==> src/rtl/condicionador_pkg.sv <==
// condicionador_pkg: shared definitions for the button conditioning stage
//   estado_t    : button FSM state encoding (also driven onto db_estado)
//   NUM_BOTOES  : number of raw push-buttons
//   isola_menor : keeps only the lowest-index set bit of a button vector
package condicionador_pkg;
   localparam int NUM_BOTOES = 4;
   typedef enum logic [1:0] {
      OCIOSO       = 2'd0,
      ESPERA_PRESS = 2'd1,
      PRESSIONADO  = 2'd2,
      ESPERA_SOLTA = 2'd3
   } estado_t;
   // v & -v leaves exactly the least significant set bit
   function automatic logic [NUM_BOTOES-1:0] isola_menor(input logic [NUM_BOTOES-1:0] v);
      return v & (~v + 1'b1);
   endfunction
endpackage

==> src/rtl/debounce_estavel.sv <==
// debounce_estavel: 2-flop synchroniser plus saturating stability counter
//   clock, reset : system clock, asynchronous active-high reset
//   d_in         : raw asynchronous input vector
//   s            : synchronised vector
//   estavel      : s has held the same value for DEBOUNCE_CYCLES cycles
module debounce_estavel
   import condicionador_pkg::*;
#(
   parameter int LARGURA         = 4,
   parameter int DEBOUNCE_CYCLES = 50000
) (
   input  logic               clock,
   input  logic               reset,
   input  logic [LARGURA-1:0] d_in,
   output logic [LARGURA-1:0] s,
   output logic               estavel
);
   localparam int CW = $clog2(DEBOUNCE_CYCLES);
   localparam logic [CW-1:0] CNT_MAX = CW'(DEBOUNCE_CYCLES - 1);
   logic [LARGURA-1:0] sync_q, s_q, s_ant_q;
   logic [CW-1:0]      cnt_q, cnt_d;
   always_comb begin
      cnt_d = (s_q != s_ant_q) ? '0 : (cnt_q == CNT_MAX) ? cnt_q : cnt_q + 1'b1;
   end
   always_ff @(posedge clock or posedge reset) begin
      if (reset) begin
         sync_q  <= '0;
         s_q     <= '0;
         s_ant_q <= '0;
         cnt_q   <= '0;
      end else begin
         sync_q  <= d_in;
         s_q     <= sync_q;
         s_ant_q <= s_q;
         cnt_q   <= cnt_d;
      end
   end
   assign s = s_q;
   // a saturated count left over from the previous value must not validate a
   // vector that has only just changed
   assign estavel = (cnt_q == CNT_MAX) && (s_q == s_ant_q);
endmodule

==> src/rtl/condicionador_botoes.sv <==
// condicionador_botoes: synchronise, debounce and one-press-one-move the game inputs
//   clock, reset  : system clock, asynchronous active-high reset
//   botoes[3:0]   : raw push-buttons;  jogar : raw start key
//   jogada[3:0]   : registered one-hot accepted move
//   jogada_pulso  : one cycle when jogada is loaded
//   tem_jogada    : high from acceptance until the release is debounced
//   jogar_pulso   : one cycle on each debounced rising edge of jogar
//   db_estado     : FSM state for the hex display
// Build option REJEITA_MULTIPLO_EN: reject stable vectors with more than one
// bit set instead of picking the lowest-index button.
module condicionador_botoes
   import condicionador_pkg::*;
#(
   parameter int DEBOUNCE_CYCLES = 50000
) (
   input  logic                  clock,
   input  logic                  reset,
   input  logic [NUM_BOTOES-1:0] botoes,
   input  logic                  jogar,
   output logic [NUM_BOTOES-1:0] jogada,
   output logic                  jogada_pulso,
   output logic                  tem_jogada,
   output logic                  jogar_pulso,
   output logic [1:0]            db_estado
);
   logic [NUM_BOTOES-1:0] s_bot;
   logic                  est_bot, s_jog, est_jog, aceita;
   estado_t               estado_q, estado_d;
   logic [NUM_BOTOES-1:0] jogada_q, jogada_d;
   logic                  jogada_pulso_q, jogada_pulso_d;
   logic                  tem_jogada_q, tem_jogada_d;
   logic                  jogar_db_q, jogar_db_d;
   logic                  jogar_pulso_q, jogar_pulso_d;
   debounce_estavel #(.LARGURA(NUM_BOTOES), .DEBOUNCE_CYCLES(DEBOUNCE_CYCLES)) u_db_botoes (
      .clock   (clock),
      .reset   (reset),
      .d_in    (botoes),
      .s       (s_bot),
      .estavel (est_bot)
   );
   debounce_estavel #(.LARGURA(1), .DEBOUNCE_CYCLES(DEBOUNCE_CYCLES)) u_db_jogar (
      .clock   (clock),
      .reset   (reset),
      .d_in    (jogar),
      .s       (s_jog),
      .estavel (est_jog)
   );
`ifdef REJEITA_MULTIPLO_EN
   assign aceita = $onehot(s_bot);
`else
   assign aceita = 1'b1;
`endif
   always_comb begin
      estado_d       = estado_q;
      jogada_d       = jogada_q;
      jogada_pulso_d = 1'b0;
      tem_jogada_d   = tem_jogada_q;
      case (estado_q)
         OCIOSO:       if (s_bot != '0) estado_d = ESPERA_PRESS;
         ESPERA_PRESS: begin
            if (s_bot == '0) estado_d = OCIOSO;
            else if (est_bot) begin
               estado_d = PRESSIONADO;
               if (aceita) begin
                  jogada_d       = isola_menor(s_bot);
                  jogada_pulso_d = 1'b1;
                  tem_jogada_d   = 1'b1;
               end
            end
         end
         PRESSIONADO:  if (s_bot == '0) estado_d = ESPERA_SOLTA;
         ESPERA_SOLTA: begin
            if (s_bot != '0) estado_d = PRESSIONADO;
            else if (est_bot) begin
               estado_d     = OCIOSO;
               tem_jogada_d = 1'b0;
            end
         end
      endcase
      jogar_db_d    = est_jog ? s_jog : jogar_db_q;
      jogar_pulso_d = est_jog & s_jog & ~jogar_db_q;
   end
   always_ff @(posedge clock or posedge reset) begin
      if (reset) begin
         estado_q       <= OCIOSO;
         jogada_q       <= '0;
         jogada_pulso_q <= 1'b0;
         tem_jogada_q   <= 1'b0;
         jogar_db_q     <= 1'b0;
         jogar_pulso_q  <= 1'b0;
      end else begin
         estado_q       <= estado_d;
         jogada_q       <= jogada_d;
         jogada_pulso_q <= jogada_pulso_d;
         tem_jogada_q   <= tem_jogada_d;
         jogar_db_q     <= jogar_db_d;
         jogar_pulso_q  <= jogar_pulso_d;
      end
   end
   assign jogada       = jogada_q;
   assign jogada_pulso = jogada_pulso_q;
   assign tem_jogada   = tem_jogada_q;
   assign jogar_pulso  = jogar_pulso_q;
   assign db_estado    = estado_q;
endmodule

==> config.mk <==
export PLATFORM = ihp-sg13g2
export DESIGN_NAME = condicionador_botoes
export DESIGN_NICKNAME = d
export VERILOG_FILES = /design/src/rtl/condicionador_pkg.sv /design/src/rtl/debounce_estavel.sv /design/src/rtl/condicionador_botoes.sv
export SDC_FILE = /design/constraint.sdc
export NUM_CORES = 1
export LEC_CHECK = 0
export BUFFER_PORTS_ARGS = -buffer_cell sg13g2_buf_2
export CAP_MARGIN = 20
export CORE_MARGIN = 25
export CORE_UTILIZATION = 55
export CTS_BUF_LIST = sg13g2_buf_4
export DETAILED_ROUTE_END_ITERATION = 6
export HOLD_SLACK_MARGIN = 0.1
export PLACE_DENSITY = 0.73
export SYNTH_ARGS = -nofsm -noshare
export SYNTH_HDL_FRONTEND = slang
export SYNTH_SLANG_ARGS = --single-unit
==> constraint.sdc <==
create_clock -name clock -period 5.4 [get_ports clock]
set_input_delay 1.62 -clock clock [delete_from_list [all_inputs] [get_ports clock]]
set_output_delay 1.62 -clock clock [all_outputs]
set_load 0.02 [all_outputs]
==> ihp-sg13g2_excerpts/config.mk <==
# From ihp-sg13g2/config.mk (excerpt)
# The design's config.mk overrides what is set with ?=.
export DONT_USE_CELLS += \
sg13g2_lgcp_1 \
sg13g2_sighold \
sg13g2_slgcp_1 \
sg13g2_dfrbp_2
export CORE_MARGIN ?= 17.5
export PLACE_DENSITY ?= 0.65
export MIN_ROUTING_LAYER    ?= Metal2
export MAX_ROUTING_LAYER    ?= Metal5
==> ihp-sg13g2_excerpts/tech.lef <==
# From ihp-sg13g2/lef/sg13g2_tech.lef (excerpt)
LAYER Metal2
  TYPE ROUTING ;
  DIRECTION VERTICAL ;
  PITCH 0.48 ;
  WIDTH 0.20 ;
END Metal2
LAYER Metal3
  TYPE ROUTING ;
  DIRECTION HORIZONTAL ;
  PITCH 0.42 ;
  WIDTH 0.20 ;
END Metal3
LAYER Metal4
  TYPE ROUTING ;
  DIRECTION VERTICAL ;
  PITCH 0.48 ;
  WIDTH 0.20 ;
END Metal4
LAYER Metal5
  TYPE ROUTING ;
  DIRECTION HORIZONTAL ;
  PITCH 0.42 ;
  WIDTH 0.20 ;
END Metal5
# From ihp-sg13g2/lef/sg13g2_stdcell.lef (excerpt)
SITE CoreSite
  CLASS CORE ;
  SIZE 0.48 BY 3.78 ;
END CoreSite
==> ihp-sg13g2_excerpts/setRC.tcl <==
# From ihp-sg13g2/setRC.tcl (excerpt)
# kohm/um and pF/um, for estimates until the routed wires are extracted.
set_layer_rc -layer Metal2 -resistance 2.53519E-03 -capacitance 1.69121E-04
set_layer_rc -layer Metal3 -resistance 1.54329E-03 -capacitance 1.82832E-04
set_layer_rc -layer Metal4 -resistance 6.31424E-04 -capacitance 1.66454E-04
set_layer_rc -layer Metal5 -resistance 6.84051E-04 -capacitance 8.57431E-05
set_wire_rc -signal -resistance 2.07259E-03 -capacitance 1.73072E-04
set_wire_rc -clock -resistance 2.48603E-03 -capacitance 1.44812E-04
==> ihp-sg13g2_excerpts/cells.lib <==
/* An excerpt, not the whole library; the values are those that the flow read. It holds, for a
   selection of cell families, the type with the most total area after synthesis (run 1). It also
   covers part of the worst setup path after synthesis (run 1). Some of that path's arcs have their
   delay table, with only the index points near the path's slews and loads. The other tables are
   samples, cut to their first index points. Everything else is left out. */
/* ihp-sg13g2/lib/sg13g2_stdcell_typ_1p20V_25C.lib */
library (sg13g2_stdcell_typ_1p20V_25C) {
  delay_model : table_lookup;
  capacitive_load_unit (1,pf);
  leakage_power_unit : "1pW";
  time_unit : "1ns";
  voltage_unit : "1V";
  input_threshold_pct_fall : 50;
  input_threshold_pct_rise : 50;
  nom_temperature : 25;
  nom_voltage : 1.2;
  output_threshold_pct_fall : 50;
  output_threshold_pct_rise : 50;
  slew_lower_threshold_pct_fall : 20;
  slew_lower_threshold_pct_rise : 20;
  slew_upper_threshold_pct_fall : 80;
  slew_upper_threshold_pct_rise : 80;
  operating_conditions (sg13g2_stdcell_typ_1p20V_25C) {
    process : 1;
    temperature : 25;
    voltage : 1.2;
  }
  lu_table_template (TIMING_DELAY_7x7ds1) {
    variable_1 : input_net_transition;
    variable_2 : total_output_net_capacitance;
  }
  power_lut_template (passive_POWER_7x1ds1) {
    variable_1 : input_transition_time;
  }
  cell (sg13g2_dfrbpq_1) {
    area : 48.9888;
    cell_leakage_power : 510.516;
    pin (Q) {
      direction : "output";
      function : "IQ";
      timing () {
        related_pin : "CLK";
        timing_sense : non_unate;
        timing_type : rising_edge;
        cell_rise (TIMING_DELAY_7x7ds1) {
          index_1 ("0.0186, 0.0966");
          index_2 ("0.0234, 0.039, 0.0648");
          values ( \
            "0.221556, 0.264872, 0.336742", \
            "0.259702, 0.303134, 0.374646" \
          );
        }
      }
    }
    pin (CLK) {
      direction : "input";
      capacitance : 0.00276968;
      internal_power () {
        rise_power (passive_POWER_7x1ds1) {
          index_1 ("0.0186, 0.0966, 0.174");
          values ( \
            "0.0110468, 0.0106605, 0.0106869" \
          );
        }
      }
    }
    pin (D) {
      direction : "input";
      capacitance : 0.00141962;
    }
    pin (RESET_B) {
      direction : "input";
      capacitance : 0.00508666;
    }
    ff (IQ,IQN) {
      clear : "RESET_B'";
      clocked_on : "CLK";
      next_state : "D";
    }
  }
  cell (sg13g2_nand2_1) {
    area : 7.2576;
    cell_leakage_power : 81.2456;
    pin (Y) {
      direction : "output";
      function : "!(A*B)";
    }
    pin (A) {
      direction : "input";
      capacitance : 0.00288593;
    }
    pin (B) {
      direction : "input";
      capacitance : 0.00297812;
    }
  }
  cell (sg13g2_nor2_1) {
    area : 7.2576;
    cell_leakage_power : 82.9235;
    pin (Y) {
      direction : "output";
      function : "!(A+B)";
    }
    pin (A) {
      direction : "input";
      capacitance : 0.00304068;
    }
    pin (B) {
      direction : "input";
      capacitance : 0.00291906;
    }
  }
  cell (sg13g2_xor2_1) {
    area : 14.5152;
    cell_leakage_power : 184.817;
    pin (X) {
      direction : "output";
      function : "(A^B)";
    }
    pin (A) {
      direction : "input";
      capacitance : 0.00574527;
    }
    pin (B) {
      direction : "input";
      capacitance : 0.00513561;
    }
  }
}
# Word-level counts from Yosys, hierarchy flattened
# Index checks and enable logic that the tools add are counted.
# word_totals
ff_bits	57
output_inout_bits	9
# classes
add_sub_neg	3
eq_ne	19
muxes	19
bitwise	6
n_reduce_logical	9
# ops
op	n
two-way mux 16 bit	4
adder 16 x 1 -> 16 bit, second input constant	2
== test 16 bit, second input constant	2
two-way mux 2 bit	6
inequality test 2 bit, second input constant	6
one-hot mux 2 bit (4 select lines)	1
two-way mux 1 bit	7
inequality test 3 bit, second input constant	2
AND reduction 5 bit	1
adder 4 x 1 -> 4 bit, second input constant	1
bitwise AND 4 bit	1
== test 2 bit, second input constant	2
== test 4 bit	1
zero test 4 bit	1
inequality test 2 x 1 -> 1 bit, second input constant	2
inequality test 4 bit	1
inverter 4 bit	1
AND reduction 4 bit	1
nonzero test 4 bit	1
AND reduction 3 bit	1
bitwise AND 1 bit	2
== test 2 x 1 -> 1 bit, second input constant	1
logical AND 1 bit	2
zero test 2 bit	1
other kinds (5)	6

# Longest topological paths before layout
# Gate-level depths: netlist (run 1).
# logic_depth
word_depth	5
depth_mapped	6

# Hierarchy
# A second synthesis (run 1) with hierarchy kept.
# hier_totals
cells_unflattened	234
hier_area_um2	4628.5
# modules_own_cells
module	instances	cells_each	area_per_inst_um2	seq_area_each_um2
debounce_estavel at u_db_botoes	1	106	2184.5	1371.7
debounce_estavel at u_db_jogar	1	90	1665.6	930.8
condicionador_botoes	1	38	778.4	489.9

# Least setup slack after synthesis (run 1)
# OpenSTA, ideal clock, no wires.
# synth_timing
path_kind	flip-flop to output port
start	reg estado_q[1] (netlist: db_estado[1])
end	out db_estado[1]
arrival_time_ns	0.252
required_ns	3.780
slack_ns	3.528
stages_incl_launch_ff	1
n_path_buf	0
cell_sequence	dfrbpq_1
# synth_lines
item	line	text
from (decl)	condicionador_botoes.sv:28	estado_t estado_q, estado_d;
from (signal assigned)	condicionador_botoes.sv:92	estado_q <= estado_d;
to (decl)	condicionador_botoes.sv:24	output logic [1:0] db_estado
# No word-level cell between the ends.

# Use of the excerpt's cells after synthesis (run 1)
# synth_cells_by_type
cell	n	total_area_um2
dfrbpq_1	57	2792.4
nor2_1	40	290.3
xor2_1	17	246.8
nand2_1	15	108.9
types not in the excerpt (20)	94	985.2
total	223	4423.5

# Cell delays on the worst setup path before layout (run 1)
# OpenSTA, ideal clock, no wires.
# synth_path_start
path_kind	flip-flop to output port
launch_clk_at_ns	0.0000
# synth_arcs
cell	pins	edges	in_slew_ns	output_load_pF	arc_delay_ns	t_out_ns
dfrbpq_1	CLK to Q	rise to rise	0.0000	0.0378	0.2523	0.2523
# synth_path_end
arrival_time_ns	0.2523
required_ns	3.7800
slack_ns	3.5277

==> flow_summary.json, run 1 <==
{
  "drive_gt1_share_pct": 13.0,
  "overflow": 0,
  "critical_path.slowest_cell": "buf_1",
  "syn-mean-instance-area_sq_um": 19.8,
  "required_ns": 5.49,
  "io_pins": 16,
  "tap_cells": 0,
  "synthXorXnorAreaFrac_pct": 9.52,
  "synth_compound_area_share_pct": 3.28,
  "cp-start-kind": "primary input",
  "clkTransAtPathRegs_ns": 0.04,
  "max_freq_mhz": 432,
  "synth_common_cells": "dfrbpq_1, nor2_1, xor2_1",
  "slowest_delay_ns": 0.25,
  "start_util_pct": 57.3,
  "critPathArrivalTime_ns": 2.40,
  "drcViolationCount": 0,
  "p_leak_nw": 200,
  "die_w_um": 140,
  "wl_metal3_um": 2450,
  "drv_cap": 0,
  "track_usage_pct": 4.38,
  "grt_pass1_wl_um": 9570,
  "ys_ff_latch": 57,
  "vias": 1590,
  "critPathBufInv": 5,
  "wl_metal2_um": 3190,
  "dpl.hpwl_um": 4190,
  "crit_top_cell": "buf_1",
  "coreArea_sq_um": 7720,
  "period_needed_ns": 2.31,
  "n_fill_cell": 372,
  "yosysSeqAreaShare_pct": 63.1,
  "synth_top_cell_by_area": "dfrbpq_1",
  "maxSlewViolCount": 0,
  "antenna_found_initial": 0,
  "die_y_um": 140,
  "avgRoutedWirePerCell_um": 20.9,
  "drt_iter0_drc": 119,
  "cts_root_buf": "buf_4",
  "critPathKind": "in2async",
  "tns_ns": 0,
  "synth_top_area_share_pct": 63.1,
  "status": "finished with violations",
  "port_buffers": 15,
  "critPathTopFamily": "buffers and inverters",
  "synthCells": 223,
  "ys_types": 24,
  "num_antenna_cells": 0,
  "hold_buffers": 0,
  "area_delta_synth_final_pct": 10.8,
  "setup_violations": 0,
  "clock_latency_ns": 0.27,
  "finalClockSkew_ns": 0.00499,
  "period_share_pct": 42.8,
  "synthTopCellsByArea": "dfrbpq_1, nor2_1, xor2_1",
  "cp_cell_sequence": "buf_2, inv_1, buf_1, buf_1, buf_1",
  "ys.flop_type": "dfrbpq_1",
  "grt_max_degree": 17,
  "post-cts-setup-buffer-count": 0,
  "syn_nets": 230,
  "final_core_util_pct": 63.5,
  "drtAntennaViolNets": 0,
  "htree_levels": 4,
  "ir_drop_mv": 0.821,
  "p_per_area_nw_per_um2": 166,
  "tightest_slew_ns": 0.341,
  "yosysMostFrequentCell": "dfrbpq_1",
  "drv_fanout": 1,
  "synth_mux_area_share_pct": 1.64,
  "synth_area_sq_um": 4420,
  "design.die.area_sq_um": 19500,
  "cts_resized": 0,
  "rsz0062_at_grt": "false",
  "violations": "max-fanout violations",
  "dr_wl_metal4_um": 10,
  "globalplace.congestion": 0.473,
  "num_rows": 23,
  "hold_path.class": "reg2reg",
  "worstSetupEndpointType": "asynchronous set/reset pin",
  "layout.nets": 272,
  "clock_sinks": 57,
  "slew_headroom_pct": 86.4,
  "crit_fanout": 8,
  "cts_buffers": 17,
  "grt_pass1_vias": 1618,
  "ys_warn_count": 1,
  "drt_wl_total_um": 5650,
  "hold_viol": 0,
  "dr.pass1.iters": 4,
  "vias_per_cell": 5.89,
  "clockBufferDepth": 2,
  "synth_comb_area_leader": "simple AND/OR/NAND/NOR gates",
  "tritoncts": "built",
  "yosys.area_share.simple_pct": 21.0
}
[sequential cells by signal, summed over array words and instances (netlist names)]
name and cells:
db_estado 2, jogada 4, jogada_pulso 1, jogar_db_q 1, jogar_pulso 1, tem_jogada 1, u_db_botoes.cnt_q 16, u_db_botoes.s 4
u_db_botoes.s_ant_q 4, u_db_botoes.sync_q 4, u_db_jogar.cnt_q 16, u_db_jogar.s 1, u_db_jogar.s_ant_q 1, u_db_jogar.sync_q 1
[area by class of cell]
type | instances | area, sq um | share of cell area, %
multi-input cells | 155 | 1570 | 31.9
clock inverters | 7 | 38.1 | 0.777
flip-flops and latches | 57 | 2790 | 57.0
inverters | 8 | 43.5 | 0.888
clock buffers | 17 | 247 | 5.03
repair buffers | 26 | 216 | 4.40
[worst reg2reg max path, stage delays in order, from the launching register on]
cell,delay [ns]
dfrbpq_1,0.24
nor2b_1,0.13
nand4_1,0.22
nor3_2,0.28
nand3_1,0.26
mux2_1,0.18
[layout by cell type (no fill, tap or decap), drive strengths merged]
master  count
a21oi      10
and2        7
and3        1
and4        4
buf        43
dfrbpq     57
inv        15
mux2        4
nand2      15
nand2b      3
nand3       9
nand4       9
nor2       40
nor2b       3
nor3        9
nor4        3
o21ai       6
or2         1
or3         2
xnor2      12
xor2       17
[per-stage QoR]
step / instance area [sq um] / hold slack, ns / setup WS [ns] / power [mW] / cells
3_5_place_dp: 4620 / 0.184 / 2.80 / 0.604 / 246
4_1_cts: 4900 / 0.196 / 3.07 / 0.819 / 270
6_report: 4900 / 0.194 / 3.09 / 0.813 / 270
5_1_grt: 4900 / 0.199 / 3.02 / 0.843 / 270
2_1_floorplan: 4420 / 0.184 / 2.57 / 0.598 / 223
3_3_place_gp: 4620 / 0.185 / 2.81 / 0.604 / 246
[report_power, final]
group | internal (mW) | total [mW] | switching, mW
Clock | 0.118 | 0.215 | 0.0973
Sequential | 0.576 | 0.580 | 0.00433
Combinational | 0.00601 | 0.0176 | 0.0116
[logic make-up after synthesis]
kind of cell	after synthesis
AOI/OAI and AO/OA	16
xor gates and xnor gates	29
buffers and inverters	11
DFF	57
muxes	4
and+or+nand+nor	106
[per-layer routing]
layer	track usage, %	share of wire, %	vias up
Metal4	0	0.18	0
Metal3	6.69	43	6
Metal5	0	0	-
Metal2	11.4	57	702
Metal1	-	-	882
[final timing paths]
path / start / end / slack, ns / cells after the start
min in group asynchronous: reset / u_db_jogar.cnt_q[2] / 1.58 / 2
min: u_db_botoes.sync_q[1] / u_db_botoes.s[1] / 0.19 / 0
min reg2reg: u_db_botoes.sync_q[1] / u_db_botoes.s[1] / 0.19 / 0
max in group clock: db_estado[1] / db_estado[1] / 3.12 / 1
max reg2reg: u_db_botoes.cnt_q[6] / jogada[0] / 3.97 / 5
max: reset / jogada[3] / 3.09 / 5
No activity file was read; power rests on OpenSTA's default activity.
==> run 2, diff against run 1 <==
CORE_UTILIZATION = 54   (was 55)
PLACE_DENSITY = 0.75   (was 0.73)
clock period = 2.1 ns   (was 5.4 ns; I/O delays follow)
==> run 2 against run 1 <==
- the run still ends with max-fanout violations unresolved
- wire length is 2.9% higher
- setup slack worse by 2.4 ns
- power grew to 2.6 times the previous value
- critical path depth stayed put
==> flow_summary.json, run 2 (same netlist as run 1, synthesis figures left out) <==
{
  "layout.nets": 273,
  "drt_wl_total_um": 5810,
  "hold_buffers": 0,
  "track_usage_pct": 4.49,
  "max_freq_mhz": 692,
  "drv_fanout": 1,
  "cts_resized": 0,
  "vias_per_cell": 5.80,
  "antenna_found_initial": 0,
  "clock_latency_ns": 0.28,
  "dpl.hpwl_um": 4210,
  "final_cell_mix": "dfrbpq_1, nor2_1, xor2_1, buf_4, buf_2",
  "setup_violations": 0,
  "die_y_um": 141,
  "htree_levels": 4,
  "grt_pass1_vias": 1622,
  "cts_root_buf": "buf_4",
  "dr.pass1.iters": 4,
  "rsz0062_at_grt": "false",
  "top_regs": "u_db_botoes.cnt_q: 16 flops, u_db_jogar.cnt_q: 16 flops",
  "critPathKind": "reg2reg",
  "maxSlewViolCount": 0,
  "drive_gt1_share_pct": 13.7,
  "p_leak_nw": 204,
  "clock_sinks": 57,
  "num_antenna_cells": 0,
  "clockBufferDepth": 2,
  "period_share_pct": 68.8,
  "start_util_pct": 56.7,
  "overflow": 0,
  "coreArea_sq_um": 7800,
  "area_delta_synth_final_pct": 11.1,
  "die_w_um": 141,
  "tritoncts": "built",
  "final_common_cell": "dfrbpq_1",
  "timing.final.ws_setup_ns": 0.655,
  "ir_drop_mv": 5.05,
  "avgRoutedWirePerCell_um": 21.4,
  "clkTransAtPathRegs_ns": 0.04,
  "drtAntennaViolNets": 0,
  "hold_path.class": "reg2reg",
  "globalplace.congestion": 0.483,
  "slowest_delay_ns": 0.40,
  "grt_pass1_wl_um": 9650,
  "period_needed_ns": 1.45,
  "drt_iter0_drc": 80,
  "cp-start-kind": "register",
  "tightest_slew_ns": 0.368,
  "p_per_area_nw_per_um2": 427,
  "num_rows": 23,
  "cp_cell_sequence": "nand4_1, nor4_1, nand3_1, xor2_1, nor2_1",
  "violations": "max-fanout violations",
  "status": "finished with violations",
  "design.die.area_sq_um": 19700,
  "tap_cells": 0,
  "io_pins": 16,
  "pre_cts_ws_ns": 0.689,
  "critical_path.slowest_cell": "nor4_1",
  "port_buffers": 15,
  "cts_buffers": 17,
  "post-cts-setup-buffer-count": 0,
  "vias": 1573,
  "drv_cap": 0,
  "finalClockSkew_ns": 0.00494,
  "worstSetupEndpointType": "register",
  "hold_viol": 0,
  "critPathArrivalTime_ns": 1.59,
  "p_total_mw": 2.10,
  "drcViolationCount": 0,
  "tns_ns": 0,
  "crit_fanout": 6,
  "rrSetupSlack_ns": 0.65,
  "slew_headroom_pct": 85.3,
  "grt_max_degree": 17,
  "required_ns": 2.25,
  "n_fill_cell": 380
}
==> run 2: cell count changes in the layout (fill, tap and decap cells not counted) <==
cell | before | now
buf_1 | 11 | 10
buf_2 | 15 | 17
==> run 2: final timing paths <==
check / from / cells after the start / to
worst min register to register: u_db_botoes.sync_q[2] / 0 / u_db_botoes.s[2]
worst max-delay path: u_db_botoes.cnt_q[1] / 5 / u_db_botoes.cnt_q[15]
worst max register to register: u_db_botoes.cnt_q[1] / 5 / u_db_botoes.cnt_q[15]
worst min-delay path: u_db_botoes.sync_q[2] / 0 / u_db_botoes.s[2]
max in group asynchronous: reset / 4 / u_db_jogar.cnt_q[12]
min in group asynchronous: reset / 2 / u_db_jogar.cnt_q[0]
==> run 2: area by class of cell <==
type / count / area [sq um] / share of cell area [%]
flip-flops and latches: 57 / 2790 / 56.8
multi-input cells: 155 / 1570 / 31.9
clock buffers: 17 / 247 / 5.02
repair buffers: 27 / 227 / 4.62
inverters: 8 / 43.5 / 0.886
clock inverters: 7 / 38.1 / 0.775
==> run 2: where the power goes <==
group / switching (mW) / internal, mW
Sequential: 0.0112 / 1.48
Clock: 0.255 / 0.303
Combinational: 0.0304 / 0.0164
Total: 0.297 / 1.80
==> run 2: worst max-delay path: cells and delay by family, from the launching register on <==
| family | cells | cell delay [ns] |
|---|---|---|
| simple gates | 4 | 0.95 |
| xor+xnor | 1 | 0.12 |
| flops | 1 | 0.24 |
==> run 2: metal layers <==
metal | vias up | global-route usage [%] | wire (um)
Metal1 | 889 | - | -
Metal4 | 0 | 0 | 0
Metal3 | 0 | 7.04 | 2460
Metal2 | 684 | 11.4 | 3350
Metal5 | - | 0 | 0
==> run 2: stage by stage <==
| step | instance area (sq um) | utilization (%) | hold WS [ns] | cells |
|---|---|---|---|---|
| after floorplan | 4420 | - | 0.184 | 223 |
| after global placement | 4630 | 59.3 | 0.184 | 247 |
| after detailed placement | 4630 | 59.3 | 0.184 | 247 |
| after CTS | 4910 | 63.0 | 0.195 | 271 |
| after global routing | 4910 | 63.0 | 0.197 | 271 |
| final | 4910 | 63.0 | 0.194 | 271 |
